This design was run with a modified .lib file in place of the original IHP SG13G2 PDK's. Gate delays, capacitances and power were changed (see the excerpt below), so these are not the results of the original IHP SG13G2. The PDK's .lef, .gds and wire RC files are unchanged.

File: src/rtl/alu_ctrl_muldiv.sv
// ALU control decode plus an iterative multiply (and optional divide) sequencer producing HI/LO.
// Latency: ALUCtrl_o is combinational. A multiply or divide started in cycle 0 puts its result on HI/LO with done_o in cycle DATA_W+1.
// Backpressure: busy_o stalls the pipeline from the start cycle through the last iteration. Start requests while not IDLE are ignored.
//
// Ports: clk_i/rst_i (sync active-high reset), valid_i, ALUOp_i, funct_i, rs_data_i/rt_data_i (operands A/B),
//        ALUCtrl_o (3-bit ALU code), busy_o (stall), done_o (HI/LO updated pulse), hi_o/lo_o (HI/LO registers).
// Optional: define MULDIV_DIV_EN to add div/divu (restoring divider, LO=quotient, HI=remainder).
module alu_ctrl_muldiv #(
    parameter int DATA_W = 32,
    parameter int CNT_W  = 6
) (
    input  logic              clk_i,
    input  logic              rst_i,
    input  logic              valid_i,
    input  logic [1:0]        ALUOp_i,
    input  logic [5:0]        funct_i,
    input  logic [DATA_W-1:0] rs_data_i,
    input  logic [DATA_W-1:0] rt_data_i,
    output logic [2:0]        ALUCtrl_o,
    output logic              busy_o,
    output logic              done_o,
    output logic [DATA_W-1:0] hi_o,
    output logic [DATA_W-1:0] lo_o
);

    typedef enum logic [1:0] {
        S_IDLE = 2'd0,
        S_MUL  = 2'd1,
        S_DONE = 2'd2
`ifdef MULDIV_DIV_EN
        , S_DIV = 2'd3
`endif
    } state_t;

    state_t                r_state;
    state_t                w_state_nxt;
    logic [CNT_W-1:0]      r_cnt;
    logic [2*DATA_W-1:0]   r_acc;      // mul: {partial hi, multiplier}; div: {remainder, dividend/quotient}
    logic [DATA_W-1:0]     r_opnd;     // mul: multiplicand magnitude; div: divisor magnitude
    logic                  r_neg_lo;   // negate full product, or quotient
    logic [DATA_W-1:0]     r_hi;
    logic [DATA_W-1:0]     r_lo;

    logic                  w_is_mul;
    logic                  w_is_div;
    logic                  w_start;
    logic                  w_signed;
    logic                  w_a_neg;
    logic                  w_b_neg;
    logic [DATA_W-1:0]     w_a_mag;
    logic [DATA_W-1:0]     w_b_mag;
    logic                  w_last;
    logic [DATA_W:0]       w_msum;
    logic [2*DATA_W-1:0]   w_mul_nxt;

    // ALU control decode, always live (also while stalled)
    always_comb begin
        ALUCtrl_o = 3'b010;
        case (ALUOp_i)
            2'b00: ALUCtrl_o = 3'b010;
            2'b01: ALUCtrl_o = 3'b110;
            2'b10: ALUCtrl_o = 3'b001;
            default: begin
                case (funct_i)
                    6'b100000: ALUCtrl_o = 3'b010;
                    6'b100010: ALUCtrl_o = 3'b110;
                    6'b100100: ALUCtrl_o = 3'b000;
                    6'b100101: ALUCtrl_o = 3'b001;
                    6'b101010: ALUCtrl_o = 3'b111;
                    default:   ALUCtrl_o = 3'b010;
                endcase
            end
        endcase
    end

    assign w_is_mul = (funct_i[5:1] == 5'b01100);
`ifdef MULDIV_DIV_EN
    assign w_is_div = (funct_i[5:1] == 5'b01101);
`else
    assign w_is_div = 1'b0;
`endif
    assign w_start  = valid_i & (ALUOp_i == 2'b11) & (r_state == S_IDLE) & (w_is_mul | w_is_div);

    // funct bit 0 clear selects the signed variant for both mult and div
    assign w_signed = ~funct_i[0];
    assign w_a_neg  = w_signed & rs_data_i[DATA_W-1];
    assign w_b_neg  = w_signed & rt_data_i[DATA_W-1];
    assign w_a_mag  = w_a_neg ? -rs_data_i : rs_data_i;
    assign w_b_mag  = w_b_neg ? -rt_data_i : rt_data_i;

    assign w_last    = (r_cnt == CNT_W'(DATA_W-1));

    // Shift-add: add multiplicand into the upper half when multiplier LSB is set, then shift right
    assign w_msum    = {1'b0, r_acc[2*DATA_W-1:DATA_W]} + (r_acc[0] ? {1'b0, r_opnd} : {(DATA_W+1){1'b0}});
    assign w_mul_nxt = {w_msum, r_acc[DATA_W-1:1]};

`ifdef MULDIV_DIV_EN
    logic                r_neg_hi;     // negate remainder (follows dividend sign)
    logic [DATA_W:0]     w_rem_sh;
    logic [DATA_W:0]     w_dsub;
    logic                w_sub_ok;
    logic [2*DATA_W-1:0] w_div_nxt;

    // Restoring step: shift next dividend bit into the remainder, keep the subtraction if it did not borrow.
    // A zero divisor always "succeeds", which yields an all-ones quotient and the dividend as remainder.
    assign w_rem_sh  = r_acc[2*DATA_W-1:DATA_W-1];
    assign w_dsub    = w_rem_sh - {1'b0, r_opnd};
    assign w_sub_ok  = ~w_dsub[DATA_W];
    assign w_div_nxt = {(w_sub_ok ? w_dsub[DATA_W-1:0] : w_rem_sh[DATA_W-1:0]), r_acc[DATA_W-2:0], w_sub_ok};
`endif

    // FSM state register
    always_ff @(posedge clk_i) begin
        if (rst_i) r_state <= S_IDLE;
        else       r_state <= w_state_nxt;
    end

    // FSM next state and handshake outputs
    always_comb begin
        w_state_nxt = r_state;
        busy_o      = 1'b0;
        done_o      = 1'b0;
        case (r_state)
            S_IDLE: begin
                if (w_start) begin
                    busy_o = 1'b1;
`ifdef MULDIV_DIV_EN
                    w_state_nxt = w_is_div ? S_DIV : S_MUL;
`else
                    w_state_nxt = S_MUL;
`endif
                end
            end
            S_MUL: begin
                busy_o = 1'b1;
                if (w_last) w_state_nxt = S_DONE;
            end
`ifdef MULDIV_DIV_EN
            S_DIV: begin
                busy_o = 1'b1;
                if (w_last) w_state_nxt = S_DONE;
            end
`endif
            S_DONE: begin
                done_o      = 1'b1;
                w_state_nxt = S_IDLE;
            end
            default: w_state_nxt = S_IDLE;
        endcase
        if (rst_i) begin
            busy_o = 1'b0;
            done_o = 1'b0;
        end
    end

    // Datapath: operand capture, iteration, sign fix-up into HI/LO on the last step
    always_ff @(posedge clk_i) begin
        if (rst_i) begin
            r_cnt    <= '0;
            r_acc    <= '0;
            r_opnd   <= '0;
            r_neg_lo <= 1'b0;
            r_hi     <= '0;
            r_lo     <= '0;
`ifdef MULDIV_DIV_EN
            r_neg_hi <= 1'b0;
`endif
        end else begin
            case (r_state)
                S_IDLE: begin
                    if (w_start) begin
                        r_cnt <= '0;
`ifdef MULDIV_DIV_EN
                        if (w_is_div) begin
                            r_acc    <= {{DATA_W{1'b0}}, w_a_mag};
                            r_opnd   <= w_b_mag;
                            // quotient for a zero divisor stays all ones regardless of signs
                            r_neg_lo <= (w_a_neg ^ w_b_neg) & (rt_data_i != '0);
                            r_neg_hi <= w_a_neg;
                        end else
`endif
                        begin
                            r_acc    <= {{DATA_W{1'b0}}, w_b_mag};
                            r_opnd   <= w_a_mag;
                            r_neg_lo <= w_a_neg ^ w_b_neg;
                        end
                    end
                end
                S_MUL: begin
                    r_acc <= w_mul_nxt;
                    r_cnt <= r_cnt + CNT_W'(1);
                    if (w_last) {r_hi, r_lo} <= r_neg_lo ? -w_mul_nxt : w_mul_nxt;
                end
`ifdef MULDIV_DIV_EN
                S_DIV: begin
                    r_acc <= w_div_nxt;
                    r_cnt <= r_cnt + CNT_W'(1);
                    if (w_last) begin
                        r_lo <= r_neg_lo ? -w_div_nxt[DATA_W-1:0] : w_div_nxt[DATA_W-1:0];
                        r_hi <= r_neg_hi ? -w_div_nxt[2*DATA_W-1:DATA_W] : w_div_nxt[2*DATA_W-1:DATA_W];
                    end
                end
`endif
                default: ;
            endcase
        end
    end

    assign hi_o = r_hi;
    assign lo_o = r_lo;

endmodule

File: config.mk
export PLATFORM = ihp-sg13g2
export DESIGN_NAME = alu_ctrl_muldiv
export DESIGN_NICKNAME = d
export VERILOG_FILES = /design/src/rtl/alu_ctrl_muldiv.sv
export SDC_FILE = /design/constraint.sdc
export NUM_CORES = 1
export LEC_CHECK = 0
export BUFFER_PORTS_ARGS = -buffer_cell sg13g2_buf_2
export CAP_MARGIN = 40
export CORE_AREA = 20 20 240 243
export DETAILED_ROUTE_END_ITERATION = 8
export DIE_AREA = 0 0 260 263
export LIB_FILES = /design/modified/sg13g2_stdcell_typ_1p20V_25C.lib
export PLACE_DENSITY_LB_ADDON = 0.2
export SLEW_MARGIN = 25
export SYNTH_ARGS = -nofsm -noshare
export SYNTH_HDL_FRONTEND = slang
export SYNTH_SLANG_ARGS = --single-unit
File: constraint.sdc
create_clock -name clk_i -period 4.57 [get_ports clk_i]
set_clock_uncertainty 0.2 [all_clocks]
set_input_delay 0.457 -clock clk_i [delete_from_list [all_inputs] [get_ports clk_i]]
set_output_delay 0.457 -clock clk_i [all_outputs]
set_load 0.02 [all_outputs]
File: ihp-sg13g2_excerpts/config.mk
# Excerpt of ihp-sg13g2/config.mk
# A value set with ?= is a default, which the design's own settings replace.
export DONT_USE_CELLS += \
sg13g2_lgcp_1 \
sg13g2_sighold \
sg13g2_slgcp_1 \
sg13g2_dfrbp_2
export CORE_MARGIN ?= 17.5
export PLACE_DENSITY ?= 0.65
export MIN_ROUTING_LAYER    ?= Metal2
export MAX_ROUTING_LAYER    ?= Metal5
File: ihp-sg13g2_excerpts/tech.lef
# Excerpt of ihp-sg13g2/lef/sg13g2_tech.lef
LAYER Metal1
  TYPE ROUTING ;
  DIRECTION HORIZONTAL ;
  PITCH 0.42 ;
  WIDTH 0.16 ;
END Metal1
LAYER Metal2
  TYPE ROUTING ;
  DIRECTION VERTICAL ;
  PITCH 0.48 ;
  WIDTH 0.20 ;
END Metal2
LAYER Metal3
  TYPE ROUTING ;
  DIRECTION HORIZONTAL ;
  PITCH 0.42 ;
  WIDTH 0.20 ;
END Metal3
LAYER Metal4
  TYPE ROUTING ;
  DIRECTION VERTICAL ;
  PITCH 0.48 ;
  WIDTH 0.20 ;
END Metal4
LAYER Metal5
  TYPE ROUTING ;
  DIRECTION HORIZONTAL ;
  PITCH 0.42 ;
  WIDTH 0.20 ;
END Metal5
# Excerpt of ihp-sg13g2/lef/sg13g2_stdcell.lef
SITE CoreSite
  CLASS CORE ;
  SIZE 0.48 BY 3.78 ;
END CoreSite
File: ihp-sg13g2_excerpts/setRC.tcl
# Excerpt of ihp-sg13g2/setRC.tcl
# Resistance in kohm and capacitance in pF, per um of wire. Final timing uses extracted values instead.
set_layer_rc -layer Metal2 -resistance 2.53519E-03 -capacitance 1.69121E-04
set_layer_rc -layer Metal3 -resistance 1.54329E-03 -capacitance 1.82832E-04
set_layer_rc -layer Metal4 -resistance 6.31424E-04 -capacitance 1.66454E-04
set_layer_rc -layer Metal5 -resistance 6.84051E-04 -capacitance 8.57431E-05
set_wire_rc -signal -resistance 2.07259E-03 -capacitance 1.73072E-04
set_wire_rc -clock -resistance 2.48603E-03 -capacitance 1.44812E-04
File: ihp-sg13g2_excerpts/modified/cells.lib
/* Modified .lib (not the original IHP SG13G2 values) */
/* Excerpt of the modified library that the flow read. It holds, for a selection of cell families,
   the type with the most total area after synthesis of the first run. Some cells of the worst setup
   path after synthesis of the first run are included. Some of that path's arcs have their delay
   table, with only the index points near the path's slews and loads. Further tables are examples,
   with their first few index points only. Everything else is left out. */
/* /design/modified/sg13g2_stdcell_typ_1p20V_25C.lib (modified) */
library (sg13g2_stdcell_typ_1p20V_25C) {
  delay_model : table_lookup;
  capacitive_load_unit (1,pf);
  leakage_power_unit : "1pW";
  time_unit : "1ns";
  voltage_unit : "1V";
  nom_voltage : 1.2;
  power_lut_template (POWER_7x7ds1) {
    variable_1 : input_transition_time;
    variable_2 : total_output_net_capacitance;
  }
  lu_table_template (TIMING_DELAY_7x7ds1) {
    variable_1 : input_net_transition;
    variable_2 : total_output_net_capacitance;
  }
  power_lut_template (passive_POWER_7x1ds1) {
    variable_1 : input_transition_time;
  }
  cell (sg13g2_a21oi_1) {
    area : 9.072;
    cell_leakage_power : 128.214;
    pin (Y) {
      direction : "output";
      function : "!((A1*A2)+B1)";
      max_capacitance : 0.3;
      timing () {
        related_pin : "A1";
        timing_sense : negative_unate;
        timing_type : combinational;
        cell_rise (TIMING_DELAY_7x7ds1) {
          index_1 ("0.0186, 0.0966, 0.174");
          index_2 ("0.001, 0.0234, 0.039");
          values ( \
            "0.0455029, 0.173342, 0.260674", \
            "0.0704684, 0.204827, 0.29257", \
            "0.0841345, 0.231298, 0.320158" \
          );
        }
      }
    }
    pin (A1) {
      direction : "input";
      capacitance : 0.0030742;
    }
    pin (A2) {
      direction : "input";
      capacitance : 0.00311048;
    }
    pin (B1) {
      direction : "input";
      capacitance : 0.00293586;
    }
  }
  cell (sg13g2_and2_1) {
    area : 9.072;
    cell_leakage_power : 156.875;
    pin (X) {
      direction : "output";
      function : "(A*B)";
      max_capacitance : 0.3;
    }
    pin (A) {
      direction : "input";
      capacitance : 0.0031782;
    }
    pin (B) {
      direction : "input";
      capacitance : 0.00317015;
    }
  }
  cell (sg13g2_and4_1) {
    area : 14.5152;
    pin (X) {
      direction : "output";
      function : "(A*B*C*D)";
      max_capacitance : 0.3;
      timing () {
        related_pin : "D";
        timing_sense : positive_unate;
        timing_type : combinational;
        cell_rise (TIMING_DELAY_7x7ds1) {
          index_1 ("0.0966, 0.174");
          index_2 ("0.001, 0.0234");
          values ( \
            "0.167619, 0.250848", \
            "0.188147, 0.272422" \
          );
        }
      }
    }
    pin (A) {
      direction : "input";
      capacitance : 0.00296221;
    }
    pin (B) {
      direction : "input";
      capacitance : 0.00311974;
    }
    pin (C) {
      direction : "input";
      capacitance : 0.00311399;
    }
    pin (D) {
      direction : "input";
      capacitance : 0.00312394;
    }
  }
  cell (sg13g2_buf_1) {
    area : 7.2576;
    cell_leakage_power : 92.6663;
    pin (X) {
      direction : "output";
      function : "A";
      max_capacitance : 0.3;
    }
    pin (A) {
      direction : "input";
      capacitance : 0.00203705;
    }
  }
  cell (sg13g2_buf_16) {
    area : 45.36;
    pin (X) {
      direction : "output";
      function : "A";
      max_capacitance : 4.8;
      timing () {
        related_pin : "A";
        timing_sense : positive_unate;
        timing_type : combinational;
        cell_fall (TIMING_DELAY_7x7ds1) {
          index_1 ("0.0186, 0.0966");
          index_2 ("0.001, 0.3744");
          values ( \
            "0.0454485, 0.0932832", \
            "0.072113, 0.120879" \
          );
        }
      }
    }
    pin (A) {
      direction : "input";
      capacitance : 0.0153449;
    }
  }
  cell (sg13g2_dfrbpq_1) {
    area : 48.9888;
    cell_leakage_power : 561.568;
    pin (Q) {
      direction : "output";
      function : "IQ";
      max_capacitance : 0.3;
      timing () {
        related_pin : "CLK";
        timing_sense : non_unate;
        timing_type : rising_edge;
        cell_rise (TIMING_DELAY_7x7ds1) {
          index_1 ("0.0186, 0.0966");
          index_2 ("0.001, 0.0234");
          values ( \
            "0.129739, 0.183891", \
            "0.160923, 0.215553" \
          );
        }
      }
    }
    pin (CLK) {
      direction : "input";
      capacitance : 0.00310204;
      internal_power () {
        rise_power (passive_POWER_7x1ds1) {
          index_1 ("0.0186, 0.0966");
          values ( \
            "0.0186691, 0.0180162" \
          );
        }
      }
    }
    pin (D) {
      direction : "input";
      capacitance : 0.00158997;
    }
    pin (RESET_B) {
      direction : "input";
      capacitance : 0.00569706;
    }
    ff (IQ,IQN) {
      clear : "RESET_B'";
      clocked_on : "CLK";
      next_state : "D";
    }
  }
  cell (sg13g2_inv_1) {
    area : 5.4432;
    cell_leakage_power : 58.593;
    pin (Y) {
      direction : "output";
      function : "!(A)";
      max_capacitance : 0.3;
      timing () {
        related_pin : "A";
        timing_sense : negative_unate;
        timing_type : combinational;
        cell_rise (TIMING_DELAY_7x7ds1) {
          index_1 ("0.0186, 0.0966, 0.174");
          index_2 ("0.001, 0.0234, 0.039");
          values ( \
            "0.0170687, 0.0704644, 0.106354", \
            "0.0330617, 0.105725, 0.143044", \
            "0.0410512, 0.133655, 0.175327" \
          );
        }
      }
    }
    pin (A) {
      direction : "input";
      capacitance : 0.0028101;
    }
  }
  cell (sg13g2_mux2_1) {
    area : 18.144;
    cell_leakage_power : 278.363;
    pin (X) {
      direction : "output";
      function : "(!S*A0)+(S*A1)";
      max_capacitance : 0.3;
      timing () {
        related_pin : "A0";
        timing_sense : positive_unate;
        timing_type : combinational;
        cell_rise (TIMING_DELAY_7x7ds1) {
          index_1 ("0.0186, 0.0966");
          index_2 ("0.001, 0.0234, 0.039");
          values ( \
            "0.0816506, 0.154637, 0.200513", \
            "0.118354, 0.191684, 0.23766" \
          );
        }
      }
    }
    pin (A0) {
      direction : "input";
      capacitance : 0.00261372;
    }
    pin (A1) {
      direction : "input";
      capacitance : 0.00271153;
    }
    pin (S) {
      direction : "input";
      capacitance : 0.00474729;
    }
  }
  cell (sg13g2_nand2_1) {
    area : 7.2576;
    cell_leakage_power : 83.683;
    pin (Y) {
      direction : "output";
      function : "!(A*B)";
      max_capacitance : 0.3;
      internal_power () {
        related_pin : "B";
        rise_power (POWER_7x7ds1) {
          index_1 ("0.0186, 0.0966, 0.174");
          index_2 ("0.001, 0.0234, 0.039");
          values ( \
            "0.00243605, 0.0026203, 0.00258948", \
            "0.00224554, 0.0024503, 0.00245679", \
            "0.00239083, 0.00237329, 0.00241963" \
          );
        }
      }
    }
    pin (A) {
      direction : "input";
      capacitance : 0.00259734;
    }
    pin (B) {
      direction : "input";
      capacitance : 0.00268031;
    }
  }
  cell (sg13g2_nand2b_2) {
    area : 14.5152;
    pin (Y) {
      direction : "output";
      function : "!(!A_N*B)";
      max_capacitance : 0.6;
      timing () {
        related_pin : "A_N";
        timing_sense : positive_unate;
        timing_type : combinational;
        cell_fall (TIMING_DELAY_7x7ds1) {
          index_1 ("0.0966, 0.174, 0.3294");
          index_2 ("0.001, 0.0468");
          values ( \
            "0.144417, 0.267425", \
            "0.175276, 0.299798", \
            "0.220908, 0.348357" \
          );
        }
      }
    }
    pin (A_N) {
      direction : "input";
      capacitance : 0.00197971;
    }
    pin (B) {
      direction : "input";
      capacitance : 0.00505409;
    }
  }
  cell (sg13g2_nor2_1) {
    area : 7.2576;
    cell_leakage_power : 93.7036;
    pin (Y) {
      direction : "output";
      function : "!(A+B)";
      max_capacitance : 0.3;
    }
    pin (A) {
      direction : "input";
      capacitance : 0.00383126;
    }
    pin (B) {
      direction : "input";
      capacitance : 0.00367802;
    }
  }
  cell (sg13g2_nor2_2) {
    area : 10.8864;
    pin (Y) {
      direction : "output";
      function : "!(A+B)";
      max_capacitance : 0.3;
      timing () {
        related_pin : "B";
        timing_sense : negative_unate;
        timing_type : combinational;
        cell_fall (TIMING_DELAY_7x7ds1) {
          index_1 ("0.0966, 0.174, 0.3294");
          index_2 ("0.001, 0.0234");
          values ( \
            "0.044042, 0.0992368", \
            "0.0553833, 0.128665", \
            "0.0690589, 0.171404" \
          );
        }
      }
    }
    pin (A) {
      direction : "input";
      capacitance : 0.00731218;
    }
    pin (B) {
      direction : "input";
      capacitance : 0.00706144;
    }
  }
  cell (sg13g2_nor3_1) {
    area : 9.072;
    pin (Y) {
      direction : "output";
      function : "!(A+B+C)";
      max_capacitance : 0.3;
      timing () {
        related_pin : "C";
        timing_sense : negative_unate;
        timing_type : combinational;
        cell_rise (TIMING_DELAY_7x7ds1) {
          index_1 ("0.0186, 0.0966");
          index_2 ("0.001, 0.0234");
          values ( \
            "0.0626658, 0.291729", \
            "0.0911179, 0.325265" \
          );
        }
      }
    }
    pin (A) {
      direction : "input";
      capacitance : 0.00379383;
    }
    pin (B) {
      direction : "input";
      capacitance : 0.00380805;
    }
    pin (C) {
      direction : "input";
      capacitance : 0.00365244;
    }
  }
  cell (sg13g2_o21ai_1) {
    area : 9.072;
    cell_leakage_power : 111.443;
    pin (Y) {
      direction : "output";
      function : "!((A1+A2)*B1)";
      max_capacitance : 0.3;
      timing () {
        related_pin : "A1";
        timing_sense : negative_unate;
        timing_type : combinational;
        cell_rise (TIMING_DELAY_7x7ds1) {
          index_1 ("0.0186, 0.0966, 0.174");
          index_2 ("0.001, 0.0234, 0.039");
          values ( \
            "0.0528048, 0.176665, 0.261477", \
            "0.0753252, 0.202265, 0.287301", \
            "0.0899684, 0.224174, 0.309521" \
          );
        }
      }
    }
    pin (A1) {
      direction : "input";
      capacitance : 0.00380985;
    }
    pin (A2) {
      direction : "input";
      capacitance : 0.00377488;
    }
    pin (B1) {
      direction : "input";
      capacitance : 0.00362688;
    }
  }
  cell (sg13g2_or2_1) {
    area : 9.072;
    cell_leakage_power : 167.747;
    pin (X) {
      direction : "output";
      function : "(A+B)";
      max_capacitance : 0.3;
      timing () {
        related_pin : "A";
        timing_sense : positive_unate;
        timing_type : combinational;
        cell_rise (TIMING_DELAY_7x7ds1) {
          index_1 ("0.0186, 0.0966");
          index_2 ("0.001, 0.0234, 0.039");
          values ( \
            "0.0417114, 0.0905323, 0.122673", \
            "0.0692125, 0.118421, 0.1506" \
          );
        }
      }
    }
    pin (A) {
      direction : "input";
      capacitance : 0.00293781;
    }
    pin (B) {
      direction : "input";
      capacitance : 0.00273357;
    }
  }
  cell (sg13g2_tiehi) {
    area : 7.2576;
    cell_leakage_power : 65.6147;
    pin (L_HI) {
      direction : "output";
      function : "1";
    }
  }
  cell (sg13g2_xnor2_1) {
    area : 14.5152;
    cell_leakage_power : 296.046;
    pin (Y) {
      direction : "output";
      function : "!(A^B)";
      max_capacitance : 0.3;
      internal_power () {
        related_pin : "B";
        rise_power (POWER_7x7ds1) {
          index_1 ("0.0186, 0.0966, 0.174");
          index_2 ("0.001, 0.0234");
          values ( \
            "0.00827285, 0.00823846", \
            "0.00792217, 0.00808612", \
            "0.00792797, 0.00810062" \
          );
        }
      }
    }
    pin (A) {
      direction : "input";
      capacitance : 0.0059591;
    }
    pin (B) {
      direction : "input";
      capacitance : 0.00539361;
    }
  }
  cell (sg13g2_xor2_1) {
    area : 14.5152;
    pin (X) {
      direction : "output";
      function : "(A^B)";
      max_capacitance : 0.3;
      timing () {
        related_pin : "B";
        timing_sense : non_unate;
        timing_type : combinational;
        cell_rise (TIMING_DELAY_7x7ds1) {
          index_1 ("0.0186, 0.0966, 0.174");
          index_2 ("0.001, 0.0234");
          values ( \
            "0.0599572, 0.217909", \
            "0.0912828, 0.256205", \
            "0.109201, 0.288506" \
          );
        }
      }
    }
    pin (A) {
      direction : "input";
      capacitance : 0.00608999;
    }
    pin (B) {
      direction : "input";
      capacitance : 0.00544375;
    }
  }
}
Results with the modified .lib:
Word level (Yosys, flattened, before mapping)
Index checks and enable logic that the tools add are counted.

Register bits: 169. Input port bits: 75. Output and inout bits: 69. Word-level logic and storage cells: 57.

$add $sub $neg: 5. Equality and inequality tests: 13. Muxes and demuxes: 18. Bitwise operators: 7. Reduce and logical (&&, ||, !) cells: 7.

Operators by type and width (number): two-way mux 64 bit (2); case mux 64 bit (2 select lines) (1); two-way mux 32 bit (3); negation 32 bit (2); negation 64 bit (1); adder 32 x 32 -> 33 bit (1); == test 6 bit, second input constant (4); case mux 3 bit (4 select lines) (1); case mux 6 bit (2 select lines) (1); case mux 3 bit (3 select lines) (1); AND reduction 2 bit (4); adder 6 x 1 -> 6 bit, second input constant (1); == test 2 bit, second input constant (3); == test 6 x 5 -> 1 bit, second input constant (1); two-way mux 6 bit (1); bitwise AND 1 bit (5); == test 5 x 4 -> 1 bit, second input constant (1); == test 2 x 1 -> 1 bit, second input constant (2); logical NOT 2 bit (2); two-way mux 1 bit (4); two-way mux 2 bit (2); inequality test 2 bit, second input constant (2); case mux 2 bit (2 select lines) (1); case mux 1 bit (2 select lines) (1); 3 further kinds (3).

Depth between registers and ports, before layout
Gate-level depths: netlist of the first run.

Depth after elaboration: 7. Depth in mapped cells: 24. Mapped depth without buffers: 15.

Worst setup path after synthesis of the first run
No wires, ideal clock.

Path type: in2reg. From: in rs_data_i[0]. To: reg r_opnd[30]. Setup time: 110 ps. Data arrival time: 2930 ps. Required time: 4260 ps. Slack: 1330 ps. Cell stages on the path: 18. Buffers on the path: 3. Path through: buf_16 > nor4_2 > and4_1 > buf_8 > nand4_1 > nor4_2 > nand4_1 > nor4_2 > nand4_1 > nand2b_2 > nor3_2 > nand3b_1 > buf_4 > nor3_2 > nor2_2 > xor2_1 > nor2_2 > nor3_1.

Cells in the longest elaborated chain, start to end: 2.

Ends and longest elaborated chain: from (decl) (line 17) `input logic [DATA_W-1:0] rs_data_i,`; negation 32 bit (line 88) `assign w_a_mag = w_a_neg ? -rs_data_i : rs_data_i;`; two-way mux 32 bit (line 88); to (signal assigned) (line 184) `r_opnd <= w_a_mag;`; to (decl) (line 39) `logic [DATA_W-1:0] r_opnd;`.

No other way between the ends. A chain may end at the register's enable or synchronous reset.

Worst setup path in the final report of the first run
From: reg r_opnd[1]. To: reg r_hi[30] (netlist: hi_o[30]).

Cells in the longest elaborated chain, start to end: 4.

Ends and longest elaborated chain: two-way mux 32 bit (*) (line 94) `assign w_msum = {1'b0, r_acc[2*DATA_W-1:DATA_W]} + (r_acc[0] ? {1'b0, r_opnd} : {(DATA_W+1){1'b0}});`; adder 32 x 32 -> 33 bit (*) (line 94); negation 64 bit (line 192) `if (w_last) {r_hi, r_lo} <= r_neg_lo ? -w_mul_nxt : w_mul_nxt;`; two-way mux 64 bit (*) (line 192); to (signal assigned) (line 192); to (decl) (line 41) `logic [DATA_W-1:0] r_hi;`.

Mark *: on every way between the ends. The rest lies on a longest branch, timed or not.

The excerpt's cells in the synthesized netlist of the first run
Cells by type: dfrbpq_1 (number 169, total area 8279.1 um^2); nand2_1 (number 330, total area 2395.0 um^2); xnor2_1 (number 117, total area 1698.3 um^2); buf_1 (number 223, total area 1618.4 um^2); a21oi_1 (number 176, total area 1596.7 um^2); o21ai_1 (number 138, total area 1251.9 um^2); nor2_1 (number 153, total area 1110.4 um^2); xor2_1 (number 65, total area 943.5 um^2); nor3_1 (number 68, total area 616.9 um^2); inv_1 (number 60, total area 326.6 um^2); and2_1 (number 34, total area 308.4 um^2); or2_1 (number 28, total area 254.0 um^2); mux2_1 (number 3, total area 54.4 um^2); buf_16 (number 1, total area 45.4 um^2); and4_1 (number 3, total area 43.5 um^2); nor2_2 (number 2, total area 21.8 um^2); nand2b_2 (number 1, total area 14.5 um^2); tiehi (number 1, total area 7.3 um^2); other types (17) (number 284, total area 3199.5 um^2); total (number 1856, total area 23785.7 um^2).

Cell delays on the worst setup path before layout of the first run
No wires, ideal clock.

Path type: in2reg. Input arrival: 0.4570 ns.

Arc by arc: buf_16 (pins A -> X, transitions fall -> fall, slew at the input 0.0000 ns, load 0.0200 pF, cell delay 0.0415 ns); nor4_2 (pins A -> Y, transitions fall -> rise, slew at the input 0.0138 ns, load 0.0102 pF, cell delay 0.1881 ns); and4_1 (pins D -> X, transitions rise -> rise, slew at the input 0.1671 ns, load 0.0078 pF, cell delay 0.2120 ns); buf_8 (pins A -> X, transitions rise -> rise, slew at the input 0.0583 ns, load 0.0126 pF, cell delay 0.0574 ns); nand4_1 (pins D -> Y, transitions rise -> fall, slew at the input 0.0157 ns, load 0.0120 pF, cell delay 0.1995 ns); nor4_2 (pins D -> Y, transitions fall -> rise, slew at the input 0.1978 ns, load 0.0098 pF, cell delay 0.1880 ns); nand4_1 (pins D -> Y, transitions rise -> fall, slew at the input 0.1862 ns, load 0.0126 pF, cell delay 0.2665 ns); nor4_2 (pins D -> Y, transitions fall -> rise, slew at the input 0.2103 ns, load 0.0094 pF, cell delay 0.1875 ns); nand4_1 (pins D -> Y, transitions rise -> fall, slew at the input 0.1841 ns, load 0.0073 pF, cell delay 0.2141 ns); nand2b_2 (pins A_N -> Y, transitions fall -> fall, slew at the input 0.1474 ns, load 0.0129 pF, cell delay 0.1970 ns); nor3_2 (pins C -> Y, transitions fall -> rise, slew at the input 0.0654 ns, load 0.0128 pF, cell delay 0.1305 ns); nand3b_1 (pins B -> Y, transitions rise -> fall, slew at the input 0.1377 ns, load 0.0032 pF, cell delay 0.1238 ns); buf_4 (pins A -> X, transitions fall -> fall, slew at the input 0.0792 ns, load 0.0129 pF, cell delay 0.0719 ns); nor3_2 (pins C -> Y, transitions fall -> rise, slew at the input 0.0195 ns, load 0.0100 pF, cell delay 0.0996 ns); nor2_2 (pins B -> Y, transitions rise -> fall, slew at the input 0.1118 ns, load 0.0054 pF, cell delay 0.0577 ns); xor2_1 (pins B -> X, transitions fall -> rise, slew at the input 0.0376 ns, load 0.0072 pF, cell delay 0.1121 ns); nor2_2 (pins B -> Y, transitions rise -> fall, slew at the input 0.1043 ns, load 0.0036 pF, cell delay 0.0517 ns); nor3_1 (pins C -> Y, transitions fall -> rise, slew at the input 0.0330 ns, load 0.0016 pF, cell delay 0.0739 ns).

Data arrival time: 2.9297 ns. Required time: 4.2597 ns. Slack: 1.3300 ns.

Results with the modified .lib:
==> results of run 1 <==
==> layout make-up <==
type                    instances  share of cell area [%]
tie cells                     169                    4.52
flip-flops and latches        169                    30.5
multi-input cells            1387                    49.1
clock buffers                  58                    6.02
inverters                      60                    1.20
repair buffers                286                    8.61
==> critical path, delay by kind of cell (launching register included) <==
| family | cells | cell delay, ns |
|---|---|---|
| AND/OR/NAND/NOR | 7 | 1.80 |
| XOR/XNOR | 2 | 0.35 |
| AO/OA/AOI/OAI | 6 | 1.02 |
| flip-flops | 1 | 0.19 |
==> placed cells by master (no fill, tap or decap), drive strengths merged, types with 21 or more instances in the layout <==
master | synthesis | routed
buf | 239 | 344
nor2 | 155 | 155
inv | 60 | 60
xor2 | 65 | 65
nand2 | 330 | 330
a21oi | 176 | 176
nand2b | 28 | 28
a221oi | 29 | 29
dfrbpq | 169 | 169
nand3 | 65 | 65
nor3 | 70 | 70
or2 | 28 | 28
nor4 | 21 | 21
and2 | 34 | 34
o21ai | 138 | 138
a22oi | 29 | 29
xnor2 | 117 | 117
tiehi | 1 | 169
==> sequential cells by signal, summed over array words and instances, names as in the netlist <==
register and count:
lo_o 32, r_neg_lo 1, r_opnd 32, hi_o 32, r_cnt 6, r_state 2
r_acc 64
==> layer usage <==
layer	vias to the layer above	global-route usage [%]	wire, µm
Metal5	-	0	0
Metal4	0	0.0447	1080
Metal3	207	16.9	24500
Metal2	5514	21.9	25000
Metal1	6598	-	-
==> worst min path at each step <==
stage | from | endpoint | slack, ns | depth (start not counted)
floorplan | r_cnt[5]$_SDFFE_PP0P_ | r_cnt[5]$_SDFFE_PP0P_ | 0.03 | 2
global placement | r_cnt[5]$_SDFFE_PP0P_ | r_cnt[5]$_SDFFE_PP0P_ | 0.05 | 2
detailed placement | hi_o[31]$_SDFFE_PP0P_ | hi_o[31]$_SDFFE_PP0P_ | 0.05 | 2
CTS | hi_o[31]$_SDFFE_PP0P_ | hi_o[31]$_SDFFE_PP0P_ | 0.05 | 2
global route | hi_o[3]$_SDFFE_PP0P_ | hi_o[3]$_SDFFE_PP0P_ | 0.07 | 2
finish | hi_o[31]$_SDFFE_PP0P_ | hi_o[31]$_SDFFE_PP0P_ | 0.05 | 2
==> report_power, final <==
group | internal (mW) | switching, mW
Clock | 1.29 | 0.520
Combinational | 0.0672 | 0.100
Sequential | 3.40 | 0.00200
==> kinds of logic after synthesis <==
| family | share of synthesized area, % |
|---|---|
| buffers and inverters | 9.09 |
| muxes | 0.229 |
| DFF | 34.8 |
| AOI/OAI and AO/OA | 15.9 |
| other | 0.0305 |
| and+or+nand+nor | 28.9 |
| xor gates and xnor gates | 11.1 |
==> metrics by stage <==
step	hold slack [ns]	util (%)	setup slack [ns]
finish	0.0502	56.3	0.908
global route	0.0660	56.3	0.644
CTS	0.0525	56.3	0.957
detailed placement	0.0478	52.9	0.811
global placement	0.0470	52.9	0.899
floorplan	0.0319	-	1.33
==> impl_results.md, run 1 <==
- Area Overhead vs Synth: 14.1%
- # IOs: approximately 140
- Chip height: 263 µm
- Dpl hpwl: 40600 µm
- Initial Util: between 40% and 50%
- I/O Buffers: about 140
- Tap Cells: 0
- Antenna violations before repair: 0
- Status: complete, but fails checks
- TritonCTS clock tree: done
- Reg2reg setup slack: 0.91 ns
- Crit path launch type: register
- Grt ovf: 0
- Number of global-route vias before repair: around 13000
- Ratio of cells with drive above 1 in the final layout: around a tenth
- Cts bufs inserted: a little under 50
- GP Congestion: between 0.5 and 0.6
- Relative max-transition margin: between 60% and 70%
- Netlist Area Pre-Place: roughly 24000 µm²
- Synth Flop Type: dfrbpq_1
- CP Capture Type: register
- Max-fanout violation count: 1
- Post-synthesis cell count: approximately 1900
- Final setup fails: 0
- FF-to-FF Start: r_opnd[1]$_SDFFE_PP0P_
- CTS Root Cell: buf_8
- Worst-case clock buffer depth: 3
- Maxcap violations: 0
- DR pass1 iterations: 5
- Fillers: between 2000 and 3000
- Slowest cell on crit path: nand4_1
- Footprint of the multi-input gates: 13300 µm²
- Largest net degree at the start of global routing: 17
- Final Instance Area: between 20000 and 30000 µm²
- HP Class: reg -> reg
- Violations in the final reports: max-fanout violations
- Max Clk Rate: ~0.27 GHz
- Post-CTS Setup Inserts: 0
- Via count: 12300
- Die area: just under 70000 µm²
- Placed Cells: around 2100
- Clk sinks: roughly 170
- RSZ-0062 raised after global routing: no
- Post-synth top area share: 34.8%
- Via-to-Cell Ratio: 5.79
- Final-report hold violation count: 0
- Register area: 8280 µm²
- Total track usage: under 10%
- Clock transition at path regs: around 0.020 ns
- Inserted Diodes: 0
- Crit path arrival time: 3.61 ns
- Peak supply drop: 4170 µV
- Seq/Total Area, Yosys: about a third
- Nets: ~2200
- Synth Warn #: 1
- Core ar.: between 40000 and 50000 µm²
- DRT antenna net count: 0
- Die Wd: between 200 and 300 µm
- Post-synthesis average cell area: between 10 and 15 µm²
- Post-CTS sizing: 0
- CTS Hold Bufs: 0
- Post-route minimum period: approximately 3.7 ns
- Final std cells w/o fill: 2129
- P_leak: approximately 1600 nW
- Largest stage delay on the critical path: around 0.40 ns
- Row cnt: between 50 and 60
- Synthesized flop and latch total: 169
- Drt wl/cell: 23.7 µm
- Top-count cell post-synth: nand2_1
- 1st-iter DRT viols: roughly 610
- CP max FO: 8
- Max Slew Vio Count: 0
- Worst skew pair latency: between 0.2 and 0.3 ns
- Detailed Route WL: roughly 51000 µm
- Period utilisation layout: roughly 80%
- Commonest cells post-synth: nand2_1 (330), buf_1 (223), a21oi_1 (176)
- Placed cell areas: about 26000 µm²
- Synth cell types: 35
- Crit. Startpoint: r_opnd[1]$_SDFFE_PP0P_
- H-tree Lvls: 5
- Leading area contributor after synthesis: dfrbpq_1
- Cell Chain, Critical Path: a22oi_1 > o21ai_1 > nand4_1 > a221oi_1 > a221oi_1 > xnor2_1 > nand3_1 > nor4_2 > nand4_1 > nor4_1 > nand3_1 > o21ai_1 > xor2_1 > nand2b_1 > a21oi_1
- Total power: about 5.4 mW
- FF-to-FF End: hi_o[30]$_SDFFE_PP0P_
- P per Cell Area: 198 nW/µm²
- Post-route DRC: 0
- CP endpoint: hi_o[30]$_SDFFE_PP0P_
- Req. time, crit path: ~4.5 ns
- Slew @ Worst Pin: 0.805 ns
- Total negative setup slack: 0 ns
- Main area contributors after synthesis: dfrbpq_1 (35%), nand2_1 (10%), xnor2_1 (7.1%)
- Critical path class: reg -> reg
- Reg2reg path depth: 15
- First-pass GRT wire length: 79300 µm
(Power assumes the default switching activity.)
==> run 2: changes to the inputs <==
==> constraint.sdc (replaced) <==
create_clock -name clk_i -period 3.69 [get_ports clk_i]
set_clock_uncertainty 0.2 [all_clocks]
set_input_delay 0.369 -clock clk_i [delete_from_list [all_inputs] [get_ports clk_i]]
set_output_delay 0.369 -clock clk_i [all_outputs]
set_load 0.02 [all_outputs]
Results with the modified .lib:
==> run 2 against run 1 <==
  * The flow still finishes with violations (max-fanout violations)
  * Clock-buffer cell count unchanged
  * Sequential power increased by 24%
  * Critical path depth increased by 3
  * Global-route usage increased by 0.29 points
  * Non-clock buffer count increased by 25
  * Clock power increased by 23%
==> impl_results.md, run 2 (synthesis results as in run 1) <==
- Grt ovf: 0
- Cts bufs inserted: 49
- Most common cell after layout, fill and taps aside: nand2_1
- Placed cell areas: approximately 26000 µm²
- HP Class: in -> reg
- Top reg by flops: r_acc
- # IOs: roughly 140
- Die Wd: between 200 and 300 µm
- CTS Root Cell: buf_8
- Violations in the final reports: max-fanout violations
- Crit path launch type: register
- Inserted Diodes: 0
- Die area: between 60000 and 70000 µm²
- P per Cell Area: approximately 240 nW/µm²
- Area Overhead vs Synth: 15.0%
- Hold path start: rst_i
- Post-route minimum period: ~3.4 ns
- Worst skew pair latency: approximately 0.25 ns
- Most used routing layer: Metal2
- TritonCTS clock tree: done
- Max Clk Rate: slightly below 0.3 GHz
- I/O Buffers: between 100 and 150
- Tap Cells: 0
- Largest net degree at the start of global routing: 17
- Reg2reg path depth: 18
- Number of global-route vias before repair: between 10000 and 15000
- Via-to-Cell Ratio: roughly 6
- Hold depth: 2
- Via count: about 13000
- Post-route DRC: 0
- Req. time, crit path: ~3.6 ns
- Pre-CTS setup slack: around 0.020 ns
- FF-to-FF Start: r_opnd[1]$_SDFFE_PP0P_
- Final std cells w/o fill: approximately 2200
- Clock transition at path regs: 0.02 ns
- Grt Metal2 use: between 20% and 30%
- GR Layer Usage Metal4: less than 1%
- FF-to-FF End: hi_o[30]$_SDFFE_PP0P_
- Crit path arrival time: between 3 and 4 ns
- Drt wl/cell: roughly 24 µm
- Detailed Route WL: approximately 52000 µm
- Final Instance Area: 27400 µm²
- Worst setup margin: 0.303 ns
- DR pass1 iterations: 5
- Hold Path Sink: r_acc[2]$_SDFFE_PP0P_
- Total power: approximately 6.7 mW
- Delay-heaviest family, CP: simple AND/OR/NAND/NOR gates
- Maxcap violations: 0
- Total negative setup slack: 0 ns
- GR Util Metal3: 17.4%
- Antenna violations before repair: 0
- Slowest cell on crit path: nor4_2
- Number of flip-flops under the largest register name: 64
- CP Capture Type: register
- Register area: around 8300 µm²
- Commonest non-fill, non-tap cells in the layout: nand2_1 (330), a21oi_1 (176), dfrbpq_1 (169), tiehi (169), buf_1 (163)
- Ratio of cells with drive above 1 in the final layout: between 10% and 20%
- Chip height: between 200 and 300 µm
- Max-fanout violation count: 1
- Worst Path Buf+Inv: 3
- Cell Chain, Critical Path: a22oi_1 > o21ai_1 > buf_2 > buf_1 > a221oi_1 > nor3_1 > a221oi_1 > xnor2_1 > nand3_1 > nor4_2 > nand4_1 > buf_1 > nor4_1 > nand3_1 > o21ai_1 > xor2_1 > nand2b_1 > a21oi_1
- Initial Util: 49.4%
- Nets: between 2000 and 2500
- CP max FO: 5
- Relative max-transition margin: between 60% and 70%
- P_leak: between 1500 and 2000 nW
- Period utilisation layout: approximately nine tenths
- Max Slew Vio Count: 0
- RSZ-0062 raised after global routing: no
- Core ar.: about 48000 µm²
- GP Congestion: roughly 0.55
- Total track usage: 9.90%
- Status: complete, but fails checks
- Hold WS: 0.0544 ns
- Dpl hpwl: about 42000 µm
- Critical path class: reg -> reg
- First-pass GRT wire length: between 80000 and 90000 µm
- Row cnt: slightly below 60
- Slew @ Worst Pin: a little over 0.8 ns
- Final setup fails: 0
- H-tree Lvls: 5
- Reg2reg setup slack: just over 0.3 ns
- Footprint of the multi-input gates: around 13000 µm²
- DRT antenna net count: 0
- Peak supply drop: around 12000 µV
- 1st-iter DRT viols: between 600 and 700
- Largest stage delay on the critical path: 0.30 ns
- Final-report hold violation count: 0
- Placed Cells: about 2100
- Fillers: between 2000 and 3000
- Clk sinks: between 150 and 200
- Core Util, Final: approximately 57%
- Worst-case clock buffer depth: 3
run 2: how the worst max path moves through the flow:
stage / to / slack [ns] / start / depth (start not counted)
CTS: hi_o[30]$_SDFFE_PP0P_ / 0.14 / r_opnd[0]$_SDFFE_PP0P_ / 16
detailed placement: r_opnd[30]$_SDFFE_PP0P_ / 0.02 / rs_data_i[0] / 16
global route: hi_o[30]$_SDFFE_PP0P_ / 0.05 / r_opnd[1]$_SDFFE_PP0P_ / 18
global placement: r_opnd[30]$_SDFFE_PP0P_ / 0.11 / rs_data_i[0] / 16
floorplan: r_opnd[30]$_SDFFE_PP0P_ / 0.54 / rs_data_i[0] / 18
finish: hi_o[30]$_SDFFE_PP0P_ / 0.30 / r_opnd[1]$_SDFFE_PP0P_ / 18
run 2: worst register-to-register path, stage by stage (launching register included):
cell and delay (ns):
dfrbpq_1 0.17, a22oi_1 0.17, o21ai_1 0.12, buf_2 0.08, buf_1 0.05, a221oi_1 0.19, nor3_1 0.12, a221oi_1 0.22
xnor2_1 0.29, nand3_1 0.19, nor4_2 0.30, nand4_1 0.17, buf_1 0.11, nor4_1 0.24, nand3_1 0.24, o21ai_1 0.12
xor2_1 0.14, nand2b_1 0.11, a21oi_1 0.07
run 2: routing by layer:
| metal | up-vias | wire [µm] |
|---|---|---|
| Metal1 | 6671 | - |
| Metal2 | 5635 | 25400 |
| Metal3 | 265 | 25300 |
| Metal4 | 10 | 1210 |
| Metal5 | - | 97 |
run 2: cell type report:
type	instances	share of cell area, %
sequential	169	30.3
timing repair buffer	311	9.23
multi-input combinational	1387	48.8
tie	169	4.48
clock buffer	58	5.98
inverter	60	1.19
run 2: what timing repair did:
item / 4_1_cts / 5_1_grt
setup endpoints to repair: 0 / 12
resized for setup: 0 / 2
hold buffers: 0 / 0
setup buffers: 0 / 9
run 2: power breakdown:
group / switching [mW] / internal (mW)
registers: 0.00261 / 4.21
clock network: 0.640 / 1.60
logic: 0.126 / 0.0836
total: 0.769 / 5.89
==> run 3: changes to the inputs <==
--- a/config.mk
+++ b/config.mk
@@ -5,7 +5,7 @@
 export SDC_FILE = /design/constraint.sdc
 export NUM_CORES = 1
 export LEC_CHECK = 0
-export BUFFER_PORTS_ARGS = -buffer_cell sg13g2_buf_2
+export BUFFER_PORTS_ARGS = -buffer_cell sg13g2_buf_4
 export CAP_MARGIN = 40
 export CORE_AREA = 20 20 240 243
 export DETAILED_ROUTE_END_ITERATION = 8
Results with the modified .lib:
==> run 3 against run 2 <==
  * The run still ends with max-fanout violations unresolved
  * Sequential share of layout area is 0.85 points lower
  * Critical path type unchanged
  * Largest cell class unchanged
  * Die area stayed put
  * Critical endpoint unchanged
  * Clock power hardly changed
  * Setup slack better by 0.014 ns
==> impl_results.md, run 3 (synthesis results as in run 1) <==
- Status: complete, but fails checks
- Violations in the final reports: max-fanout violations
- Dpl hpwl: 41700 µm
- Worst Path Buf+Inv: 3
- Hold WS: 0.0522 ns
- CP Capture Type: register
- Total power: 6.70 mW
- Most used routing layer: Metal2
- Grt Metal2 use: a little under a quarter
- Cts bufs inserted: 49
- P_int: 5.92 mW
- H-tree Lvls: 5
- Post-route minimum period: about 3.4 ns
- Nets: about 2200
- Delay-heaviest family, CP: simple AND/OR/NAND/NOR gates
- I/O Buffers: 143
- Footprint of the multi-input gates: 13300 µm²
- Drt wl/cell: ~24 µm
- HP Class: reg -> reg
- Maxcap violations: 0
- Fillers: about 2700
- Clk sinks: approximately 170
- Largest stage delay on the critical path: approximately 0.3 ns
- CP max FO: 8
- CTS Hold Bufs: 0
- Crit path arrival time: 3.32 ns
- 1st-iter DRT viols: 674
- Via-to-Cell Ratio: roughly 5.9
- Post-CTS Setup Inserts: 0
- Commonest non-fill, non-tap cells in the layout: nand2_1 (330), a21oi_1 (176), dfrbpq_1 (169), tiehi (169), buf_1 (162)
- Grt ovf: 0
- Sequential Power Share: a little over three fifths
- Max Slew Vio Count: 0
- Max-fanout violation count: 1
- Ratio of cells with drive above 1 in the final layout: between 10% and 20%
- Tap Cells: 0
- Slowest cell on crit path: nor3_1
- Reg2reg setup slack: roughly 0.32 ns
- Die Wd: around 260 µm
- RSZ-0062 raised after global routing: no
- Top reg by flops: r_acc
- Final setup fails: 0
- P_leak: approximately 1500 nW
- DR pass1 iterations: 5
- Core Util, Final: about three fifths
- P per Cell Area: ~240 nW/µm²
- CTS Root Cell: buf_8
- Clock transition at path regs: ~0.020 ns
- Period utilisation layout: between 90% and 100%
- Inserted Diodes: 0
- Peak supply drop: approximately 22000 µV
- Final-report hold violation count: 0
- Detailed Route WL: about 52000 µm
- Clock share of power: roughly 34%
- Register area: between 8000 and 9000 µm²
- Worst skew pair latency: ~0.25 ns
- Total negative setup slack: 0 ns
- Placed cell areas: about 26000 µm²
- # IOs: between 100 and 150
- Post-route DRC: 0
- Critical path class: reg -> reg
- Max Clk Rate: approximately 0.3 GHz
- Total track usage: between 10 and 15%
- GP Congestion: around 0.55
- Slew @ Worst Pin: roughly 0.78 ns
- Worst-case clock buffer depth: 3
- Final Instance Area: roughly 28000 µm²
- GR Util Metal3: roughly 17%
- Via count: 12600
- Req. time, crit path: between 3 and 4 ns
- Cell Chain, Critical Path: a22oi_1 > o21ai_1 > a21o_1 > nand3b_1 > xnor2_1 > nor3_1 > nand3b_1 > buf_2 > nor4_2 > nand4_1 > buf_1 > nor4_1 > nand3_1 > buf_1 > o21ai_1 > xor2_1 > nand2b_1 > a21oi_1
- GR Layer Usage Metal4: less than 1%
- TritonCTS clock tree: done
- Comb power frac: under 10%
- NetSw: a little under 0.8 mW
- Antenna violations before repair: 0
- Sw Share: 11.7%
- Crit path launch type: register
- Chip height: about 260 µm
- Row cnt: 58
- First-pass GRT wire length: 82600 µm
- Largest net degree at the start of global routing: 17
- Relative max-transition margin: between 60% and 70%
- Number of global-route vias before repair: 12800
- Number of flip-flops under the largest register name: 64
- Initial Util: between 40% and 50%
- DRT antenna net count: 0
- Area Overhead vs Synth: 18.3%
- Core ar.: approximately 48000 µm²
- Die area: 68400 µm²
- Most common cell after layout, fill and taps aside: nand2_1
- Post-CTS sizing: 0
==> run 3: cell type report <==
cell class	instances	share of cell area (%)
Clock buffer	58	5.81
Inverter	60	1.16
Multi-Input combinational cell	1387	47.4
Sequential cell	169	29.4
Tie cell	169	4.36
Timing Repair Buffer	312	11.8
==> run 3: per-layer routing <==
metal   vias up  wire length (µm)
Metal4        2              1600
Metal1     6664                 -
Metal3      316             25200
Metal2     5667             25300
Metal5        -                 3
==> run 3: metrics by stage <==
stage	worst slack, ns	std cells
2_1_floorplan	0.538	2024
3_3_place_gp	0.108	2089
3_5_place_dp	0.000657	2089
4_1_cts	0.152	2147
5_1_grt	0.0256	2155
6_report	0.317	2155
==> run 3: final timing paths <==
check,startpoint,to,cells after the start
worst min register to register,hi_o[31]$_SDFFE_PP0P_,hi_o[31]$_SDFFE_PP0P_,2
worst max-delay path,r_opnd[1]$_SDFFE_PP0P_,hi_o[30]$_SDFFE_PP0P_,18
worst min-delay path,hi_o[31]$_SDFFE_PP0P_,hi_o[31]$_SDFFE_PP0P_,2
worst max register to register,r_opnd[1]$_SDFFE_PP0P_,hi_o[30]$_SDFFE_PP0P_,18
==> run 3: power by group through the flow <==
stage          clock (mW)  sequential, mW  combinational, mW
2_1_floorplan           0            4.23              0.143
3_3_place_gp            0            4.24              0.225
3_5_place_dp            0            4.24              0.228
4_1_cts              2.27            4.21              0.229
5_1_grt              2.35            4.21              0.255
6_report             2.26            4.21              0.232
==> run 3: tightest hold or removal path: cells and delay by family, from the launching register on <==
| kind | cells | cell delay, ns |
|---|---|---|
| AO/OA/AOI/OAI | 1 | 0.03 |
| AND/OR/NAND/NOR | 1 | 0.05 |
| flip-flops | 1 | 0.15 |
